Note: the PDK is modified. The flow below ran on ASAP7 with modified .lib files, in which the cells' delays, pin capacitances and power were randomly rescaled. The results are therefore not those of the original ASAP7. The other PDK files (.lef, .gds, wire RC) are unchanged.

**config.mk**
```make
export PLATFORM = asap7
export DESIGN_NAME = fpu_seq
export DESIGN_NICKNAME = d
export VERILOG_FILES = /design/src/rtl/fpu_pkg.sv /design/src/rtl/fpu_req_fifo.sv /design/src/rtl/fpu_seq.sv
export SDC_FILE = /design/constraint.sdc
export NUM_CORES = 1
export LEC_CHECK = 0
export ABC_AREA = 1
export BUFFER_PORTS_ARGS = -buffer_cell BUFx2_ASAP7_75t_R
export CORE_UTILIZATION = 25
export CORNER = TC
export CTS_BUF_LIST = BUFx8_ASAP7_75t_R
export DETAILED_ROUTE_END_ITERATION = 8
export MAX_ROUTING_LAYER = M5
export PLACE_DENSITY = 0.49
export SKIP_CTS_REPAIR_TIMING = 1
export SKIP_LAST_GASP = 1
export SYNTH_ARGS = -nofsm -noshare
export SYNTH_HDL_FRONTEND = slang
export SYNTH_SLANG_ARGS = --single-unit
export TC_NLDM_LIB_FILES = /design/modified/asap7sc7p5t_AO_RVT_TT_nldm_211120.lib /design/modified/asap7sc7p5t_INVBUF_RVT_TT_nldm_220122.lib /design/modified/asap7sc7p5t_OA_RVT_TT_nldm_211120.lib /design/modified/asap7sc7p5t_SIMPLE_RVT_TT_nldm_211120.lib /design/modified/asap7sc7p5t_SEQ_RVT_TT_nldm_220123.lib
```
**constraint.sdc**
```tcl
# times in ps, capacitances in fF
create_clock -name clk_i -period 500 [get_ports clk_i]
set_input_delay 150 -clock clk_i [delete_from_list [all_inputs] [get_ports clk_i]]
set_output_delay 150 -clock clk_i [all_outputs]
set_load 2 [all_outputs]
```
**src/rtl/fpu_pkg.sv**
```systemverilog
// Shared encodings and the flag helper for the FP request sequencer.
package fpu_pkg;

  localparam logic [2:0] OP_ADD = 3'd0;
  localparam logic [2:0] OP_SUB = 3'd1;
  localparam logic [2:0] OP_MUL = 3'd2;
  localparam logic [2:0] OP_DIV = 3'd3;

  localparam int FLG_INE       = 0;
  localparam int FLG_OVERFLOW  = 1;
  localparam int FLG_UNDERFLOW = 2;
  localparam int FLG_DIV_ZERO  = 3;
  localparam int FLG_INF       = 4;
  localparam int FLG_ZERO      = 5;
  localparam int FLG_QNAN      = 6;
  localparam int FLG_SNAN      = 7;
  localparam int FLG_ILLEGAL   = 8;

  localparam logic [31:0] QNAN_CANON = 32'h7FC00000;

  typedef enum logic [1:0] {S_IDLE, S_ISSUE, S_WAIT, S_RESP} state_t;

  // Signalling NaN: all-ones exponent, quiet bit clear, payload non-zero.
  function automatic logic is_snan(input logic [31:0] x);
    return (x[30:23] == 8'hFF) && !x[22] && (x[21:0] != 22'd0);
  endfunction

  function automatic logic [8:0] calc_flags(input logic [31:0] r,
                                            input logic [31:0] opa,
                                            input logic [31:0] opb,
                                            input logic [2:0]  op,
                                            input logic        ine_in);
    logic [8:0] f;
    logic       ine;
    ine                = (op == OP_MUL) ? 1'b0 : ine_in;
    f                  = '0;
    f[FLG_SNAN]        = is_snan(opa) || is_snan(opb);
    f[FLG_QNAN]        = (r[30:23] == 8'hFF) && r[22];
    f[FLG_ZERO]        = (r[30:0] == 31'd0);
    f[FLG_INF]         = (r[30:23] == 8'hFF) && (r[22:0] == 23'd0);
    f[FLG_DIV_ZERO]    = (op == OP_DIV) && (opb[30:0] == 31'd0);
    f[FLG_UNDERFLOW]   = (r[30:23] == 8'h00) && ine;
    f[FLG_OVERFLOW]    = (r[30:23] == 8'hFF) && ine;
    f[FLG_INE]         = ine;
    return f;
  endfunction

endpackage

```
**src/rtl/fpu_req_fifo.sv**
```systemverilog
// Synchronous request FIFO; extra pointer bit distinguishes full from empty.
module fpu_req_fifo #(
  parameter int DEPTH = 4,
  parameter int W     = 8
) (
  input  logic         clk,
  input  logic         rst,
  input  logic         push,
  input  logic         pop,
  input  logic [W-1:0] wdata,
  output logic [W-1:0] rdata,
  output logic         full,
  output logic         empty
);

  localparam int AW = $clog2(DEPTH);

  logic [W-1:0] mem [DEPTH];
  logic [AW:0]  wptr;
  logic [AW:0]  rptr;
  logic         do_push;
  logic         do_pop;

  assign do_push = push && !full;
  assign do_pop  = pop && !empty;

  always_ff @(posedge clk or posedge rst) begin
    if (rst) begin
      wptr <= '0;
      rptr <= '0;
    end else begin
      if (do_push) wptr <= wptr + 1'b1;
      if (do_pop)  rptr <= rptr + 1'b1;
    end
  end

  always_ff @(posedge clk) begin
    if (do_push) mem[wptr[AW-1:0]] <= wdata;
  end

  assign rdata = mem[rptr[AW-1:0]];
  assign empty = (wptr == rptr);
  assign full  = (wptr[AW] != rptr[AW]) && (wptr[AW-1:0] == rptr[AW-1:0]);

endmodule

```
**src/rtl/fpu_seq.sv**
```systemverilog
// Queues FP requests, issues them one at a time to an external core and
// returns result, tag and IEEE flags over a valid/ready response port.
module fpu_seq
  import fpu_pkg::*;
#(
  parameter int DEPTH   = 4,
  parameter int TAG_W   = 4,
  parameter int ADD_LAT = 4,
  parameter int MUL_LAT = 2,
  parameter int DIV_EN  = 0,
  parameter int DIV_LAT = 27
) (
  input  logic             clk_i,
  input  logic             rst_i,
  input  logic             req_valid_i,
  output logic             req_ready_o,
  input  logic [31:0]      req_opa_i,
  input  logic [31:0]      req_opb_i,
  input  logic [2:0]       req_op_i,
  input  logic [1:0]       req_rmode_i,
  input  logic [TAG_W-1:0] req_tag_i,
  output logic             core_start_o,
  output logic [31:0]      core_opa_o,
  output logic [31:0]      core_opb_o,
  output logic [2:0]       core_op_o,
  output logic [1:0]       core_rmode_o,
  input  logic [31:0]      core_result_i,
  input  logic             core_ine_i,
  output logic             rsp_valid_o,
  input  logic             rsp_ready_i,
  output logic [31:0]      rsp_result_o,
  output logic [TAG_W-1:0] rsp_tag_o,
  output logic [8:0]       rsp_flags_o,
  output logic             busy_o
);

  // Both sides use valid/ready: a transfer happens on a rising edge where
  // valid and ready are both high; valid holds its payload stable until then.

  localparam int LAT_AM  = (ADD_LAT > MUL_LAT) ? ADD_LAT : MUL_LAT;
  localparam int MAX_LAT = ((DIV_EN != 0) && (DIV_LAT > LAT_AM)) ? DIV_LAT : LAT_AM;
  localparam int CW      = $clog2(MAX_LAT) + 1;
  localparam int FW      = TAG_W + 69;

  state_t           state, state_nx;
  logic [FW-1:0]    wdata, rdata;
  logic             full, empty, push, pop;
  logic [31:0]      h_opa, h_opb;
  logic [2:0]       h_op;
  logic [1:0]       h_rmode;
  logic [TAG_W-1:0] h_tag;
  logic             h_legal;
  logic [CW-1:0]    cnt, lat_sel;
  logic             capture;

  assign wdata   = {req_opa_i, req_opb_i, req_op_i, req_rmode_i, req_tag_i};
  assign h_opa   = rdata[FW-1 -: 32];
  assign h_opb   = rdata[FW-33 -: 32];
  assign h_op    = rdata[TAG_W+4 -: 3];
  assign h_rmode = rdata[TAG_W+1 -: 2];
  assign h_tag   = rdata[TAG_W-1:0];
  assign h_legal = (h_op == OP_ADD) || (h_op == OP_SUB) || (h_op == OP_MUL) ||
                   ((h_op == OP_DIV) && (DIV_EN != 0));

  assign req_ready_o = !full;
  assign push        = req_valid_i && req_ready_o;

  fpu_req_fifo #(.DEPTH(DEPTH), .W(FW)) u_fifo (
    .clk   (clk_i),
    .rst   (rst_i),
    .push  (push),
    .pop   (pop),
    .wdata (wdata),
    .rdata (rdata),
    .full  (full),
    .empty (empty)
  );

  always_comb begin
    lat_sel = CW'(DIV_LAT);
    case (core_op_o)
      OP_ADD, OP_SUB: lat_sel = CW'(ADD_LAT);
      OP_MUL:         lat_sel = CW'(MUL_LAT);
      default:        lat_sel = CW'(DIV_LAT);
    endcase
  end

  always_ff @(posedge clk_i or posedge rst_i) begin
    if (rst_i) state <= S_IDLE;
    else       state <= state_nx;
  end

  always_comb begin
    state_nx = state;
    pop      = 1'b0;
    capture  = 1'b0;
    case (state)
      S_IDLE: begin
        if (!empty) begin
          pop      = 1'b1;
          state_nx = h_legal ? S_ISSUE : S_RESP;
        end
      end
      S_ISSUE: state_nx = S_WAIT;
      S_WAIT: begin
        if (cnt == lat_sel) begin
          capture  = 1'b1;
          state_nx = S_RESP;
        end
      end
      S_RESP: if (rsp_ready_i) state_nx = S_IDLE;
      default: state_nx = S_IDLE;
    endcase
  end

  assign core_start_o = (state == S_ISSUE);
  assign rsp_valid_o  = (state == S_RESP);
  assign busy_o       = (state != S_IDLE) || !empty;

  // core_* registers change only on pop, so they stay stable through capture.
  always_ff @(posedge clk_i or posedge rst_i) begin
    if (rst_i) begin
      core_opa_o   <= '0;
      core_opb_o   <= '0;
      core_op_o    <= '0;
      core_rmode_o <= '0;
      rsp_tag_o    <= '0;
      rsp_result_o <= '0;
      rsp_flags_o  <= '0;
      cnt          <= '0;
    end else begin
      if (pop) begin
        core_opa_o   <= h_opa;
        core_opb_o   <= h_opb;
        core_op_o    <= h_op;
        core_rmode_o <= h_rmode;
        rsp_tag_o    <= h_tag;
        if (!h_legal) begin
          rsp_result_o              <= QNAN_CANON;
          rsp_flags_o               <= '0;
          rsp_flags_o[FLG_ILLEGAL]  <= 1'b1;
        end
      end
      if (state == S_ISSUE) cnt <= CW'(1);
      else if ((state == S_WAIT) && !capture) cnt <= cnt + 1'b1;
      if (capture) begin
        rsp_result_o <= core_result_i;
        rsp_flags_o  <= calc_flags(core_result_i, core_opa_o, core_opb_o,
                                   core_op_o, core_ine_i);
      end
    end
  end

endmodule

```
**asap7_excerpts/config.mk**
```make
# From asap7/config.mk (excerpt)
# A value set with ?= is a default, which the design's own settings replace.
export DONT_USE_CELLS          = *x1p*_ASAP7* *xp*_ASAP7*
export DONT_USE_CELLS          += SDF* ICG*
export IO_PLACER_H             ?= M4
export IO_PLACER_V             ?= M5
export PLACE_DENSITY ?= 0.60
export MIN_ROUTING_LAYER       ?= M2
export MIN_CLK_ROUTING_LAYER   ?= M4
export MAX_ROUTING_LAYER       ?= M7
```
**asap7_excerpts/tech.lef**
```lef
# From asap7/lef/asap7_tech_1x_201209.lef (excerpt)
LAYER M2
  TYPE ROUTING ;
  DIRECTION HORIZONTAL ;
  WIDTH 0.018 ;
  PITCH 0.045 0.036 ;
END M2
LAYER M3
  TYPE ROUTING ;
  DIRECTION VERTICAL ;
  PITCH 0.036 ;
  WIDTH 0.018 ;
END M3
LAYER M4
  TYPE ROUTING ;
  DIRECTION HORIZONTAL ;
  PITCH 0.048 ;
  WIDTH 0.024 ;
END M4
LAYER M5
  TYPE ROUTING ;
  DIRECTION VERTICAL ;
  PITCH 0.048 ;
  WIDTH 0.024 ;
END M5
LAYER M6
  TYPE ROUTING ;
  DIRECTION HORIZONTAL ;
  PITCH 0.064 ;
  WIDTH 0.032 ;
END M6
LAYER M7
  TYPE ROUTING ;
  DIRECTION VERTICAL ;
  PITCH 0.064 ;
  WIDTH 0.032 ;
  TYPE ROUTING ;
  DIRECTION VERTICAL ;
END M7
# From asap7/lef/asap7sc7p5t_28_R_1x_220121a.lef (excerpt)
SITE asap7sc7p5t
  CLASS CORE ;
  SIZE 0.054 BY 0.270 ;
END asap7sc7p5t
```
**asap7_excerpts/setRC.tcl**
```tcl
# From asap7/setRC.tcl (excerpt)
# kohm/um and fF/um, for estimates until the routed wires are extracted.
set_layer_rc -layer M2 -resistance 4.62311E-02 -capacitance 1.84542E-01
set_layer_rc -layer M3 -resistance 3.63251E-02 -capacitance 1.53955E-01
set_layer_rc -layer M4 -resistance 2.03083E-02 -capacitance 1.89434E-01
set_layer_rc -layer M5 -resistance 1.93005E-02 -capacitance 1.71593E-01
set_layer_rc -layer M6 -resistance 1.18619E-02 -capacitance 1.76146E-01
set_layer_rc -layer M7 -resistance 1.25311E-02 -capacitance 1.47030E-01
set_wire_rc -signal -resistance 3.23151E-02 -capacitance 1.73323E-01
set_wire_rc -clock -resistance 5.13971E-02 -capacitance 1.44549E-01
```
**asap7_excerpts/modified/cells.lib**
```liberty
/* Modified .lib (not the original ASAP7 values) */
/* An excerpt, not the whole library; the values are the modified ones that the flow read. Cells:
   for some kinds of gate, the type with the most instances after synthesis (run 1). It also covers
   part of the worst setup path after layout (run 1). Delay tables are given for some arcs of that
   path, cut to the rows and columns near its slews and loads. Of an arc's conditions, only those
   that set its delay on the path are kept. The other tables are samples, cut to their first index
   points. Units and nominal conditions, the same in each file, are given once. Other cells,
   attributes and tables are omitted. */
/* /design/modified/asap7sc7p5t_AO_RVT_TT_nldm_211120.lib (modified) */
library (asap7sc7p5t_AO_RVT_TT_nldm_211120) {
  delay_model : table_lookup;
  capacitive_load_unit (1,ff);
  leakage_power_unit : "1pW";
  time_unit : "1ps";
  voltage_unit : "1V";
  nom_voltage : 0.7;
  lu_table_template (delay_template_7x7_x1) {
    variable_1 : input_net_transition;
    variable_2 : total_output_net_capacitance;
  }
  cell (AO21x1_ASAP7_75t_R) {
    area : 0.08748;
    leakage_power () {
      value : 160.16;
    }
    pin (Y) {
      direction : output;
      function : "(A1 * A2) + (B)";
      timing () {
        related_pin : "A1";
        timing_sense : positive_unate;
        timing_type : combinational;
        cell_rise (delay_template_7x7_x1) {
          index_1 ("5, 10, 20");
          index_2 ("0.72, 1.44, 2.88");
          values ( \
            "18.3431, 21.9433, 28.4854", \
            "19.5619, 23.1604, 29.6965", \
            "21.8008, 25.4031, 31.9525" \
          );
        }
      }
    }
    pin (A1) {
      direction : input;
      capacitance : 0.483742;
    }
    pin (A2) {
      direction : input;
      capacitance : 0.495917;
    }
    pin (B) {
      direction : input;
      capacitance : 0.496541;
    }
  }
}
/* /design/modified/asap7sc7p5t_INVBUF_RVT_TT_nldm_220122.lib (modified) */
library (asap7sc7p5t_INVBUF_RVT_TT_nldm_211120) {
  lu_table_template (delay_template_7x7_x1) {
    variable_1 : input_net_transition;
    variable_2 : total_output_net_capacitance;
  }
  cell (BUFx2_ASAP7_75t_R) {
    area : 0.0729;
    leakage_power () {
      value : 189.632;
    }
    pin (Y) {
      direction : output;
      function : "A";
    }
    pin (A) {
      direction : input;
      capacitance : 0.539622;
    }
  }
  cell (BUFx3_ASAP7_75t_R) {
    area : 0.08748;
    pin (Y) {
      direction : output;
      function : "A";
      timing () {
        related_pin : "A";
        timing_sense : positive_unate;
        timing_type : combinational;
        cell_fall (delay_template_7x7_x1) {
          index_1 ("20, 40");
          index_2 ("2.88, 5.76, 11.52");
          values ( \
            "24.2364, 27.9728, 34.4761", \
            "30.5576, 34.4179, 41.1153" \
          );
        }
      }
    }
    pin (A) {
      direction : input;
      capacitance : 0.635886;
    }
  }
  cell (INVx1_ASAP7_75t_R) {
    area : 0.04374;
    leakage_power () {
      value : 71.6223;
    }
    pin (Y) {
      direction : output;
      function : "!A";
      timing () {
        related_pin : "A";
        timing_sense : negative_unate;
        timing_type : combinational;
        cell_rise (delay_template_7x7_x1) {
          index_1 ("20, 40");
          index_2 ("1.44, 2.88, 5.76");
          values ( \
            "16.6428, 23.0694, 35.3787", \
            "22.5615, 30.7773, 43.5585" \
          );
        }
      }
    }
    pin (A) {
      direction : input;
      capacitance : 0.51454;
    }
  }
}
/* /design/modified/asap7sc7p5t_OA_RVT_TT_nldm_211120.lib (modified) */
library (asap7sc7p5t_OA_RVT_TT_nldm_211120) {
  lu_table_template (delay_template_7x7_x1) {
    variable_1 : input_net_transition;
    variable_2 : total_output_net_capacitance;
  }
  power_lut_template (power_template_7x7_x1) {
    variable_1 : input_transition_time;
    variable_2 : total_output_net_capacitance;
  }
  cell (OAI21x1_ASAP7_75t_R) {
    area : 0.11664;
    leakage_power () {
      value : 183.511;
    }
    pin (Y) {
      direction : output;
      function : "(!A1 * !A2) + (!B)";
      timing () {
        related_pin : "A1";
        timing_sense : negative_unate;
        timing_type : combinational;
        cell_rise (delay_template_7x7_x1) {
          index_1 ("5, 10, 20");
          index_2 ("0.72, 1.44");
          values ( \
            "12.088, 15.4222", \
            "13.8629, 17.2306", \
            "17.5444, 21.0869" \
          );
        }
      }
      internal_power () {
        related_pin : "B";
        when : "(!A1 * A2)";
        rise_power (power_template_7x7_x1) {
          index_1 ("5, 10, 20");
          index_2 ("0.72, 1.44, 2.88");
          values ( \
            "0.255012, 0.257751, 0.262152", \
            "0.247584, 0.252545, 0.254348", \
            "0.244356, 0.245806, 0.251524" \
          );
        }
      }
    }
    pin (A1) {
      direction : input;
      capacitance : 0.923292;
    }
    pin (A2) {
      direction : input;
      capacitance : 0.790573;
    }
    pin (B) {
      direction : input;
      capacitance : 1.03807;
    }
  }
}
/* /design/modified/asap7sc7p5t_SIMPLE_RVT_TT_nldm_211120.lib (modified) */
library (asap7sc7p5t_SIMPLE_RVT_TT_nldm_211120) {
  lu_table_template (delay_template_7x7_x1) {
    variable_1 : input_net_transition;
    variable_2 : total_output_net_capacitance;
  }
  power_lut_template (power_template_7x7_x1) {
    variable_1 : input_transition_time;
    variable_2 : total_output_net_capacitance;
  }
  cell (AND2x2_ASAP7_75t_R) {
    area : 0.08748;
    leakage_power () {
      value : 233.666;
    }
    pin (Y) {
      direction : output;
      function : "(A * B)";
      timing () {
        related_pin : "A";
        timing_sense : positive_unate;
        timing_type : combinational;
        cell_rise (delay_template_7x7_x1) {
          index_1 ("5, 10, 20");
          index_2 ("1.44, 2.88, 5.76");
          values ( \
            "25.7043, 30.4441, 38.6792", \
            "27.3066, 32.0321, 40.2989", \
            "30.3603, 35.0777, 43.3234" \
          );
        }
      }
    }
    pin (A) {
      direction : input;
      capacitance : 0.521992;
    }
    pin (B) {
      direction : input;
      capacitance : 0.568428;
    }
  }
  cell (NAND2x1_ASAP7_75t_R) {
    area : 0.08748;
    leakage_power () {
      value : 82.112;
    }
    pin (Y) {
      direction : output;
      function : "(!A) + (!B)";
      internal_power () {
        related_pin : "B";
        rise_power (power_template_7x7_x1) {
          index_1 ("5, 10, 20");
          index_2 ("0.72, 1.44");
          values ( \
            "0.195834, 0.203624", \
            "0.18813, 0.194233", \
            "0.180508, 0.185152" \
          );
        }
      }
    }
    pin (A) {
      direction : input;
      capacitance : 0.861459;
    }
    pin (B) {
      direction : input;
      capacitance : 0.861588;
    }
  }
  cell (NAND3x1_ASAP7_75t_R) {
    area : 0.16038;
    pin (Y) {
      direction : output;
      function : "(!A) + (!B) + (!C)";
      timing () {
        related_pin : "A";
        timing_sense : negative_unate;
        timing_type : combinational;
        cell_rise (delay_template_7x7_x1) {
          index_1 ("20, 40, 80");
          index_2 ("2.88, 5.76");
          values ( \
            "19.6174, 29.2483", \
            "25.6457, 35.1829", \
            "34.8343, 46.8825" \
          );
        }
      }
    }
    pin (A) {
      direction : input;
      capacitance : 1.12541;
    }
    pin (B) {
      direction : input;
      capacitance : 1.09649;
    }
    pin (C) {
      direction : input;
      capacitance : 1.05096;
    }
  }
  cell (NOR2x1_ASAP7_75t_R) {
    area : 0.08748;
    leakage_power () {
      value : 100.117;
    }
    pin (Y) {
      direction : output;
      function : "(!A * !B)";
      timing () {
        related_pin : "B";
        timing_sense : negative_unate;
        timing_type : combinational;
        cell_fall (delay_template_7x7_x1) {
          index_1 ("20, 40, 80");
          index_2 ("0.72, 1.44, 2.88");
          values ( \
            "14.1353, 17.9493, 24.0391", \
            "18.4867, 23.685, 31.7072", \
            "24.428, 31.4122, 42.4763" \
          );
        }
      }
    }
    pin (A) {
      direction : input;
      capacitance : 0.710966;
    }
    pin (B) {
      direction : input;
      capacitance : 0.722198;
    }
  }
  cell (OR4x1_ASAP7_75t_R) {
    area : 0.10206;
    leakage_power () {
      value : 88.8269;
    }
    pin (Y) {
      direction : output;
      function : "(A) + (B) + (C) + (D)";
      timing () {
        related_pin : "A";
        timing_sense : positive_unate;
        timing_type : combinational;
        cell_rise (delay_template_7x7_x1) {
          index_1 ("5, 10, 20");
          index_2 ("0.72, 1.44, 2.88");
          values ( \
            "11.2021, 13.7466, 18.5797", \
            "12.6089, 15.1414, 19.9789", \
            "15.0282, 17.5622, 22.4061" \
          );
        }
      }
    }
    pin (A) {
      direction : input;
      capacitance : 0.429246;
    }
    pin (B) {
      direction : input;
      capacitance : 0.397336;
    }
    pin (C) {
      direction : input;
      capacitance : 0.394399;
    }
    pin (D) {
      direction : input;
      capacitance : 0.408407;
    }
  }
  cell (TIEHIx1_ASAP7_75t_R) {
    area : 0.04374;
    leakage_power () {
      value : 1.20126;
    }
    pin (H) {
      direction : output;
      function : "1";
    }
  }
  cell (XNOR2x1_ASAP7_75t_R) {
    area : 0.17496;
    pin (Y) {
      direction : output;
      function : "(A * B) + (!A * !B)";
      timing () {
        related_pin : "A";
        timing_sense : positive_unate;
        timing_type : combinational;
        when : "B";
        cell_fall (delay_template_7x7_x1) {
          index_1 ("5, 10, 20");
          index_2 ("1.44, 2.88");
          values ( \
            "24.5255, 29.5984", \
            "26.5941, 31.7686", \
            "30.6865, 35.857" \
          );
        }
      }
    }
    pin (A) {
      direction : input;
      capacitance : 1.27643;
    }
    pin (B) {
      direction : input;
      capacitance : 1.27373;
    }
  }
  cell (XNOR2x2_ASAP7_75t_R) {
    area : 0.16038;
    leakage_power () {
      value : 255.46;
    }
    pin (Y) {
      direction : output;
      function : "(A * B) + (!A * !B)";
    }
    pin (A) {
      direction : input;
      capacitance : 0.81703;
    }
    pin (B) {
      direction : input;
      capacitance : 0.789892;
    }
  }
}
/* /design/modified/asap7sc7p5t_SEQ_RVT_TT_nldm_220123.lib (modified) */
library (asap7sc7p5t_SEQ_RVT_TT_nldm_220123) {
  lu_table_template (delay_template_7x7) {
    variable_1 : input_net_transition;
    variable_2 : total_output_net_capacitance;
  }
  power_lut_template (passive_power_template_7x1) {
    variable_1 : input_transition_time;
  }
  cell (DFFASRHQNx1_ASAP7_75t_R) {
    area : 0.37908;
    pin (QN) {
      direction : output;
      function : "IQN";
      timing () {
        related_pin : "CLK";
        timing_sense : non_unate;
        timing_type : rising_edge;
        cell_fall (delay_template_7x7) {
          index_1 ("10, 20");
          index_2 ("0.72, 1.44");
          values ( \
            "76.1792, 84.3996", \
            "80.9131, 89.1358" \
          );
        }
      }
    }
    pin (CLK) {
      direction : input;
      capacitance : 0.421238;
    }
    pin (D) {
      direction : input;
      capacitance : 0.511128;
    }
    pin (RESETN) {
      direction : input;
      capacitance : 0.673209;
    }
    pin (SETN) {
      direction : input;
      capacitance : 0.9823;
    }
    ff (IQN,IQNN) {
      clear : "!SETN";
      clocked_on : "CLK";
      next_state : "!D";
      preset : "!RESETN";
    }
  }
  cell (DFFHQNx1_ASAP7_75t_R) {
    area : 0.2916;
    leakage_power () {
      value : 197.574;
    }
    pin (QN) {
      direction : output;
      function : "IQN";
    }
    pin (CLK) {
      direction : input;
      capacitance : 0.43201;
      internal_power () {
        when : "(!D * !QN)";
        fall_power (passive_power_template_7x1) {
          index_1 ("5, 10");
          values ( \
            "0.344302, 0.342243" \
          );
        }
      }
    }
    pin (D) {
      direction : input;
      capacitance : 0.508528;
    }
    ff (IQN,IQNN) {
      clocked_on : "CLK";
      next_state : "!D";
    }
  }
}
```
# results with the modified .lib
# --- Cells and area after synthesis (run 1), for the excerpt's cell types ---
synth_cell_usage:
  columns: ["cell_type", "n", "area_um2"]
  rows:
  - ["NAND2x1", 580, 50.738]
  - ["INVx1", 505, 22.089]
  - ["OAI21x1", 295, 34.409]
  - ["DFFHQNx1", 292, 85.147]
  - ["AO21x1", 142, 12.422]
  - ["DFFASRHQNx1", 125, 47.385]
  - ["NAND3x1", 56, 8.981]
  - ["BUFx2", 53, 3.864]
  - ["NOR2x1", 25, 2.187]
  - ["OR4x1", 15, 1.531]
  - ["BUFx3", 12, 1.050]
  - ["XNOR2x2", 3, 0.481]
  - ["XNOR2x1", 2, 0.350]
  - ["AND2x2", 1, 0.087]
  - ["TIEHIx1", 1, 0.044]
  - ["other types (16)", 253, 32.834]
  - ["total", 2360, 303.599]

# --- Worst setup path after layout (run 1), arc by arc ---
# With extracted wires. A load is pins plus wire; the timer also models wire resistance, so a delay can differ from the table's value at that load.
layout_path_start:
  path_kind: "register to output"
  launch_clock_arrival_ps: 91.2
layout_path_arcs:
  columns: ["cell_type", "pins", "edges", "wire_delay_in_ps", "input_slew_ps", "load_fF", "cell_delay_ps", "t_out_ps"]
  rows:
  - ["DFFASRHQNx1", "CLK->QN", "rise->fall", 0.0, 14.6, 0.72, 78.3, 169.5]
  - ["BUFx3", "A->Y", "fall->fall", 0.1, 29.2, 5.14, 29.7, 199.3]
  - ["XNOR2x1", "A->Y", "fall->fall", 0.9, 17.7, 2.20, 32.4, 232.6]
  - ["NAND3x1", "A->Y", "fall->rise", 0.2, 30.7, 3.50, 24.5, 257.3]
  - ["NOR2x1", "B->Y", "rise->fall", 1.0, 36.1, 1.45, 22.6, 280.8]
  - ["INVx1", "A->Y", "fall->rise", 0.1, 24.4, 1.95, 20.1, 301.1]
  - ["BUFx2", "A->Y", "rise->rise", 0.5, 25.5, 2.13, 25.2, 326.9]
layout_capture:
  t_arrival_ps: 327.0
  required_time_ps: 350.0
  path_slack_ps: 23.0

# results with the modified .lib
==> results of run 1 <==
placed cells by master, fill, tap and decap left out:
| cell type | count |
|---|---|
| DFFASRHQNx1 | 125 |
| OR3x1 | 14 |
| OR4x1 | 15 |
| DFFHQNx1 | 292 |
| BUFx8 | 65 |
| XNOR2x2 | 3 |
| INVx5 | 1 |
| AO21x1 | 142 |
| OA21x2 | 72 |
| XOR2x1 | 1 |
| NAND3x2 | 4 |
| BUFx24 | 1 |
| OR2x2 | 4 |
| BUFx2 | 227 |
| BUFx10 | 3 |
| BUFx3 | 36 |
| NOR2x1 | 25 |
| INVx3 | 5 |
| NAND3x1 | 56 |
| AOI22x1 | 71 |
| INVx2 | 5 |
| XOR2x2 | 3 |
| BUFx6f | 17 |
| TIEHIx1 | 125 |
| NAND2x2 | 2 |
| INVx1 | 527 |
| AND2x2 | 1 |
| XNOR2x1 | 2 |
| NAND2x1 | 580 |
| OAI21x1 | 295 |
| INVx4 | 3 |
| NOR3x1 | 2 |
| NOR2x2 | 2 |
| AOI21x1 | 6 |
state kept, by name (all words and copies together) (netlist names):
| name | flops |
|---|---|
| u_fifo.wptr | 3 |
| rsp_result_o | 32 |
| state | 2 |
| core_opa_o | 32 |
| cnt | 3 |
| u_fifo.rptr | 3 |
| core_opb_o | 32 |
| u_fifo.mem | 292 |
| rsp_tag_o | 4 |
| core_rmode_o | 2 |
| core_op_o | 3 |
| rsp_flags_o | 9 |
per-stage QoR:
| stage | power (uW) | utilization [%] |
|---|---|---|
| 2_1_floorplan | 3480 | - |
| 3_3_place_gp | 3850 | 27.2 |
| 3_5_place_dp | 3850 | 27.2 |
| 4_1_cts | 4650 | 28.2 |
| 5_1_grt | 4860 | 28.3 |
| 6_report | 4590 | 28.3 |
logic make-up after synthesis:
group / Yosys count
compound gates: 586
xor+xnor: 9
buf+inv: 642
flops: 417
other cells: 1
simple gates: 705
layer usage:
layer	global-route usage, %	wire length (microns)	up-vias	part of all wire [%]
M7	-	0	-	0
M6	-	0	0	0
M5	1.34	201	0	3.0
M4	1.50	406	176	6.1
M3	11.2	3030	608	45
M2	14.8	3030	10400	45
M1	-	-	7765	-
worst max-delay path by stage:
stage                                   to                       start  cells after the start  slack (ps)
2_1_floorplan           cnt[0]$_DFFE_PP0P_                       rst_i                      1          29
3_3_place_gp   rsp_result_o[4]$_DFFE_PP0P_  u_fifo.rptr[0]$_DFFE_PP0P_                     12          92
3_5_place_dp   rsp_result_o[7]$_DFFE_PP0P_  u_fifo.rptr[0]$_DFFE_PP0P_                     12          86
4_1_cts                             busy_o  u_fifo.wptr[1]$_DFFE_PP0P_                      5         -15
5_1_grt                             busy_o  u_fifo.wptr[1]$_DFFE_PP0P_                      6           1
6_report                            busy_o  u_fifo.wptr[1]$_DFFE_PP0P_                      6          23
layout make-up:
type                       instances  area, sq um  area share [%]
tie                              125         5.47            1.61
inverter                         509         22.4            6.58
multi-input combinational       1300          134            39.4
tap                              321         9.36            2.75
clock inverter                    32         1.69           0.498
sequential                       417          133            39.0
timing repair buffer             284         23.2            6.83
clock buffer                      65         11.4            3.35
where the power goes:
part	switching [uW]	leakage, uW	internal, uW	total (uW)
Combinational	1500	0.171	999	2500
Clock	354	0.0234	426	780
Sequential	219	0.0765	1090	1310
==> flow_metrics.py, run 1 <==
metrics = {
    "status": {
        "status": "finished with violations",
        "violations": "slew limit",
    },
    "critical_path": {
        "max_stage_delay_ps": 78,
        "arrival_ps": 327,
        "r2r_start": "u_fifo.wptr[1]$_DFFE_PP0P_",
        "r2r_cells": 7,
        "regToRegSetupSlack_ps": 68,
        "worst-path-buf-inv": 3,
        "cp_slowest_cell": "DFFASRHQNx1",
        "crit_path_max_fanout": 6,
        "crit_required_ps": 350,
        "path_delay_family": "flip-flops",
        "r2r_end": "core_opa_o[29]$_DFFE_PP0P_",
        "endpoint_kind": "output port",
        "criticalPathCategory": "reg -> out",
        "setup.worst_path.start_class": "flip-flop",
        "crit_chain": "BUFx3 -> XNOR2x1 -> NAND3x1 -> NOR2x1 -> INVx1 -> BUFx2",
    },
    "grt": {
        "grt_use_total_pct": 7.67,
        "grt_start_max_net_pins": 119,
        "grt_pass1_vias": 17400,
        "grt-ovfl-total": 0,
        "grt_pass1_wl_microns": 10000,
    },
    "floorplanning": {
        "fp.dieW_microns": 36.8,
        "fp-row-count": 128,
        "die_h_microns": 36.8,
        "core_sq_mm": 0.00120,
        "io_pins": 228,
        "die-area_sq_mm": 0.00136,
        "start_util_pct": 25.3,
    },
    "synthesis": {
        "yosys_register_bits": 417,
        "synth_most_common_cell": "NAND2x1",
        "ys_types": 31,
        "syn-cell-area_sq_um": 304,
        "synth_xor_area_share_pct": 0.490,
        "synth-seq-area-share_pct": 43.7,
        "yosysTopAreaCell": "DFFHQNx1",
        "async_flop_share_pct": 30.0,
        "yosys_warnings": 1,
        "synth_area_per_cell_sq_um": 0.129,
        "yosysTopAreaCellShare_pct": 28.0,
        "synth_comb_area_leader": "simple AND/OR/NAND/NOR gates",
        "syn-instance-count": 2360,
        "synth_adder_area_share_pct": 0,
        "synth_compound_area_share_pct": 21.5,
        "synth-simple-area-share_pct": 22.1,
        "synth_common_cells": "NAND2x1 (580), INVx1 (505), OAI21x1 (295)",
        "ys_top_cells_by_area": "DFFHQNx1 (28%), NAND2x1 (17%), DFFASRHQNx1 (16%)",
        "ys.flop_type": "DFFHQNx1",
    },
    "final_layout": {
        "layoutNonFillerInstCount": 3053,
        "final_nets": 2799,
        "postLayoutCellArea_sq_um": 340,
        "drive_gt1_share_pct": 16.6,
        "diodes": 0,
        "area_delta_synth_final_pct": 12.0,
        "fill_cells": 5557,
    },
    "sta": {
        "setup_tns_ps": 0,
        "rsz0062_at_grt": "no",
        "slew_headroom_pct": -5.03,
        "fmax_mhz": 2100,
        "setup_violations": 0,
        "hold_viol_final": 0,
        "worst_pin_slew_ps": 336,
        "finalMaxSlewViolations": 20,
        "period_share_pct": 95.4,
        "finalClockSkew_ps": 7.02,
        "period_minus_slack_ps": 477,
        "layout_setup_ws_ps": 23.0,
        "whs_ps": 63.5,
    },
    "drt": {
        "drtAntennaViolNets": 0,
        "firstDrtPassIters": 4,
        "drc": 0,
        "vias_per_cell": 6.21,
        "post_drt_wl_per_cell_microns": 2.18,
        "finalWirelength_microns": 6670,
        "drt_iter0_drc": 249,
        "via_count": 18900,
    },
    "placement": {
        "dpl_cell_area_sq_um": 326,
        "place_hpwl_microns": 4530,
        "gp_congestion": 0.586,
        "place_ws_ps": 86.4,
        "portBuffers": 227,
        "placed_cells": 2951,
    },
    "worst_hold_path": {
        "min_path_type": "in -> async",
    },
    "clock_tree": {
        "clockBufferDepth": 3,
        "clkLatencyLatePin_ps": 92,
        "cts_root_buffer": "BUFx8",
        "cts.sinks": 417,
        "cts.reportedPaths.clkPinSlew_ps": 15,
        "cts_tree": "built",
        "htreeDepth": 2,
        "numCtsBuffers": 52,
    },
    "power_and_ir_drop": {
        "vdd_ir_drop_max_v": 0.00479,
        "p_per_area_mw_per_mm2": 13500,
        "p_leak_uw": 0.271,
    },
    "run": {
        "cap_violations": 0,
    },
}
No activity file was read; power rests on OpenSTA's default activity.
==> run 2, diff against run 1 <==
CELL_PAD_IN_SITES_DETAIL_PLACEMENT = 1   (was unset)
CELL_PAD_IN_SITES_GLOBAL_PLACEMENT = 1   (was unset)
PLACE_DENSITY = 0.57   (was 0.49)
# results with the modified .lib
==> flow_metrics.py, run 2 (synthesis results as in run 1) <==
metrics = {
    "drt": {
        "post_drt_wl_per_cell_microns": 2.27,
        "wl_m2_microns": 3150,
        "drtAntennaViolNets": 0,
        "wl_m3_microns": 3140,
        "finalWirelength_microns": 6910,
        "firstDrtPassIters": 4,
        "wl_m4_microns": 413,
        "drc": 0,
        "via_count": 19200,
        "drt_iter0_drc": 337,
        "vias_per_cell": 6.30,
    },
    "final_layout": {
        "final_nets": 2791,
        "area_delta_synth_final_pct": 11.5,
        "largest_reg_flops": 292,
        "postLayoutCellArea_sq_um": 339,
        "layout_commonest_cell": "NAND2x1",
        "fill_cells": 6498,
        "drive_gt1_share_pct": 16.2,
        "diodes": 0,
        "final_cell_mix": "NAND2x1 (580), INVx1 (533), OAI21x1 (295)",
    },
    "sta": {
        "worst_pin_slew_ps": 197,
        "setup_violations": 0,
        "period_minus_slack_ps": 478,
        "slew_headroom_pct": 38.6,
        "period_share_pct": 95.6,
        "setup_tns_ps": 0,
        "fmax_mhz": 2090,
        "hold_viol_final": 0,
        "rsz0062_at_grt": "no",
        "layout_setup_ws_ps": 21.8,
        "finalMaxSlewViolations": 0,
        "whs_ps": 65.8,
        "finalClockSkew_ps": 5.69,
    },
    "power_and_ir_drop": {
        "p_sw_share_pct": 45.4,
        "p_per_area_mw_per_mm2": 13500,
        "p_leak_uw": 0.268,
        "vdd_ir_drop_max_v": 0.00337,
        "power_frac_seq_pct": 28.9,
        "finalPower_uw": 4560,
        "combPwrFrac_pct": 54.5,
        "p_int_uw": 2490,
        "switchingPower_uw": 2070,
        "clock_power_share_pct": 16.6,
    },
    "status": {
        "status": "finished, final reports clean",
    },
    "clock_tree": {
        "clockBufferDepth": 3,
        "cts.sinks": 417,
        "htreeDepth": 2,
        "cts_root_buffer": "BUFx8",
        "cts_tree": "built",
        "cts.reportedPaths.clkPinSlew_ps": 15,
        "clkLatencyLatePin_ps": 92,
        "numCtsBuffers": 53,
    },
    "floorplanning": {
        "die_h_microns": 36.8,
        "fp-row-count": 128,
        "core_sq_mm": 0.00120,
        "start_util_pct": 25.3,
        "io_pins": 228,
        "die-area_sq_mm": 0.00136,
        "fp.dieW_microns": 36.8,
    },
    "critical_path": {
        "arrival_ps": 328,
        "crit_path_max_fanout": 4,
        "cp_slowest_cell": "DFFASRHQNx1",
        "max_stage_delay_ps": 103,
        "endpoint_kind": "output port",
        "criticalPathCategory": "reg -> out",
        "r2r_end": "rsp_result_o[5]$_DFFE_PP0P_",
        "crit_required_ps": 350,
        "r2r_cells": 10,
        "r2r_start": "u_fifo.rptr[0]$_DFFE_PP0P_",
        "crit_chain": "XNOR2x1 -> NAND3x1 -> NOR2x1 -> INVx1 -> BUFx2",
        "setup.worst_path.start_class": "flip-flop",
        "regToRegSetupSlack_ps": 68,
    },
    "worst_hold_path": {
        "min_path_type": "in -> async",
    },
    "placement": {
        "dpl_cell_area_sq_um": 325,
        "place_ws_ps": 75.3,
        "place_hpwl_microns": 4700,
        "gp_congestion": 0.589,
        "portBuffers": 227,
    },
    "run": {
        "cap_violations": 0,
    },
    "grt": {
        "grt-ovfl-total": 0,
        "grt_use_total_pct": 7.94,
        "grt_start_max_net_pins": 148,
        "grt_pass1_vias": 18100,
        "grt_pass1_wl_microns": 10400,
    },
}
## run 2: cell count changes in the layout (fill, tap and decap cells not counted), sizes merged
| cell | change |
|---|---|
| BUF | -13 |
| INV | +5 |
## run 2: metrics by stage
stage / utilization, % / std cells
floorplan: - / 2484
global route: 28.2 / 3045
finish: 28.2 / 3045
CTS: 28.1 / 3039
detailed placement: 27.1 / 2941
global placement: 27.1 / 2941
## run 2: power groups by stage
stage | sequential, uW | combinational, uW | clock [uW]
global route | 1350 | 2670 | 812
detailed placement | 1340 | 2500 | 0
CTS | 1330 | 2510 | 776
global placement | 1340 | 2490 | 0
floorplan | 1300 | 2180 | 0
finish | 1320 | 2480 | 755
## run 2: final cells by class
| cell class | count | area (sq um) | share of cell area [%] |
|---|---|---|---|
| clock buffers | 61 | 10.7 | 3.15 |
| clock inverters | 37 | 1.90 | 0.560 |
| inverters | 509 | 22.4 | 6.61 |
| multi-input cells | 1300 | 134 | 39.5 |
| flip-flops and latches | 417 | 133 | 39.1 |
| well taps | 321 | 9.36 | 2.76 |
| tie cells | 125 | 5.47 | 1.61 |
| repair buffers | 275 | 22.4 | 6.63 |
## run 2: worst max-delay path: cells and delay by family, from the launching register on
| family | cells | cell delay [ps] |
|---|---|---|
| simple gates | 2 | 48 |
| xor+xnor | 1 | 45 |
| buf+inv | 2 | 38 |
| flops | 1 | 103 |
## run 2: metal layers
layer / global-route usage, % / part of all wire, % / vias up
M6: - / 0 / 0
M5: 1.33 / 3.0 / 0
M7: - / 0 / -
M3: 11.7 / 45 / 563
M2: 15.2 / 46 / 10700
M1: - / - / 7751
M4: 1.54 / 6.0 / 183
## run 2: how the worst max path moves through the flow
stage,slack (ps),to,startpoint
6_report,22,busy_o,u_fifo.wptr[1]$_DFFE_PP0P_
5_1_grt,2,req_ready_o,u_fifo.wptr[1]$_DFFE_PP0P_
4_1_cts,-8,req_ready_o,u_fifo.wptr[1]$_DFFE_PP0P_
3_5_place_dp,75,rsp_result_o[9]$_DFFE_PP0P_,u_fifo.rptr[0]$_DFFE_PP0P_
3_3_place_gp,78,rsp_result_o[4]$_DFFE_PP0P_,u_fifo.rptr[0]$_DFFE_PP0P_
2_1_floorplan,29,cnt[0]$_DFFE_PP0P_,rst_i
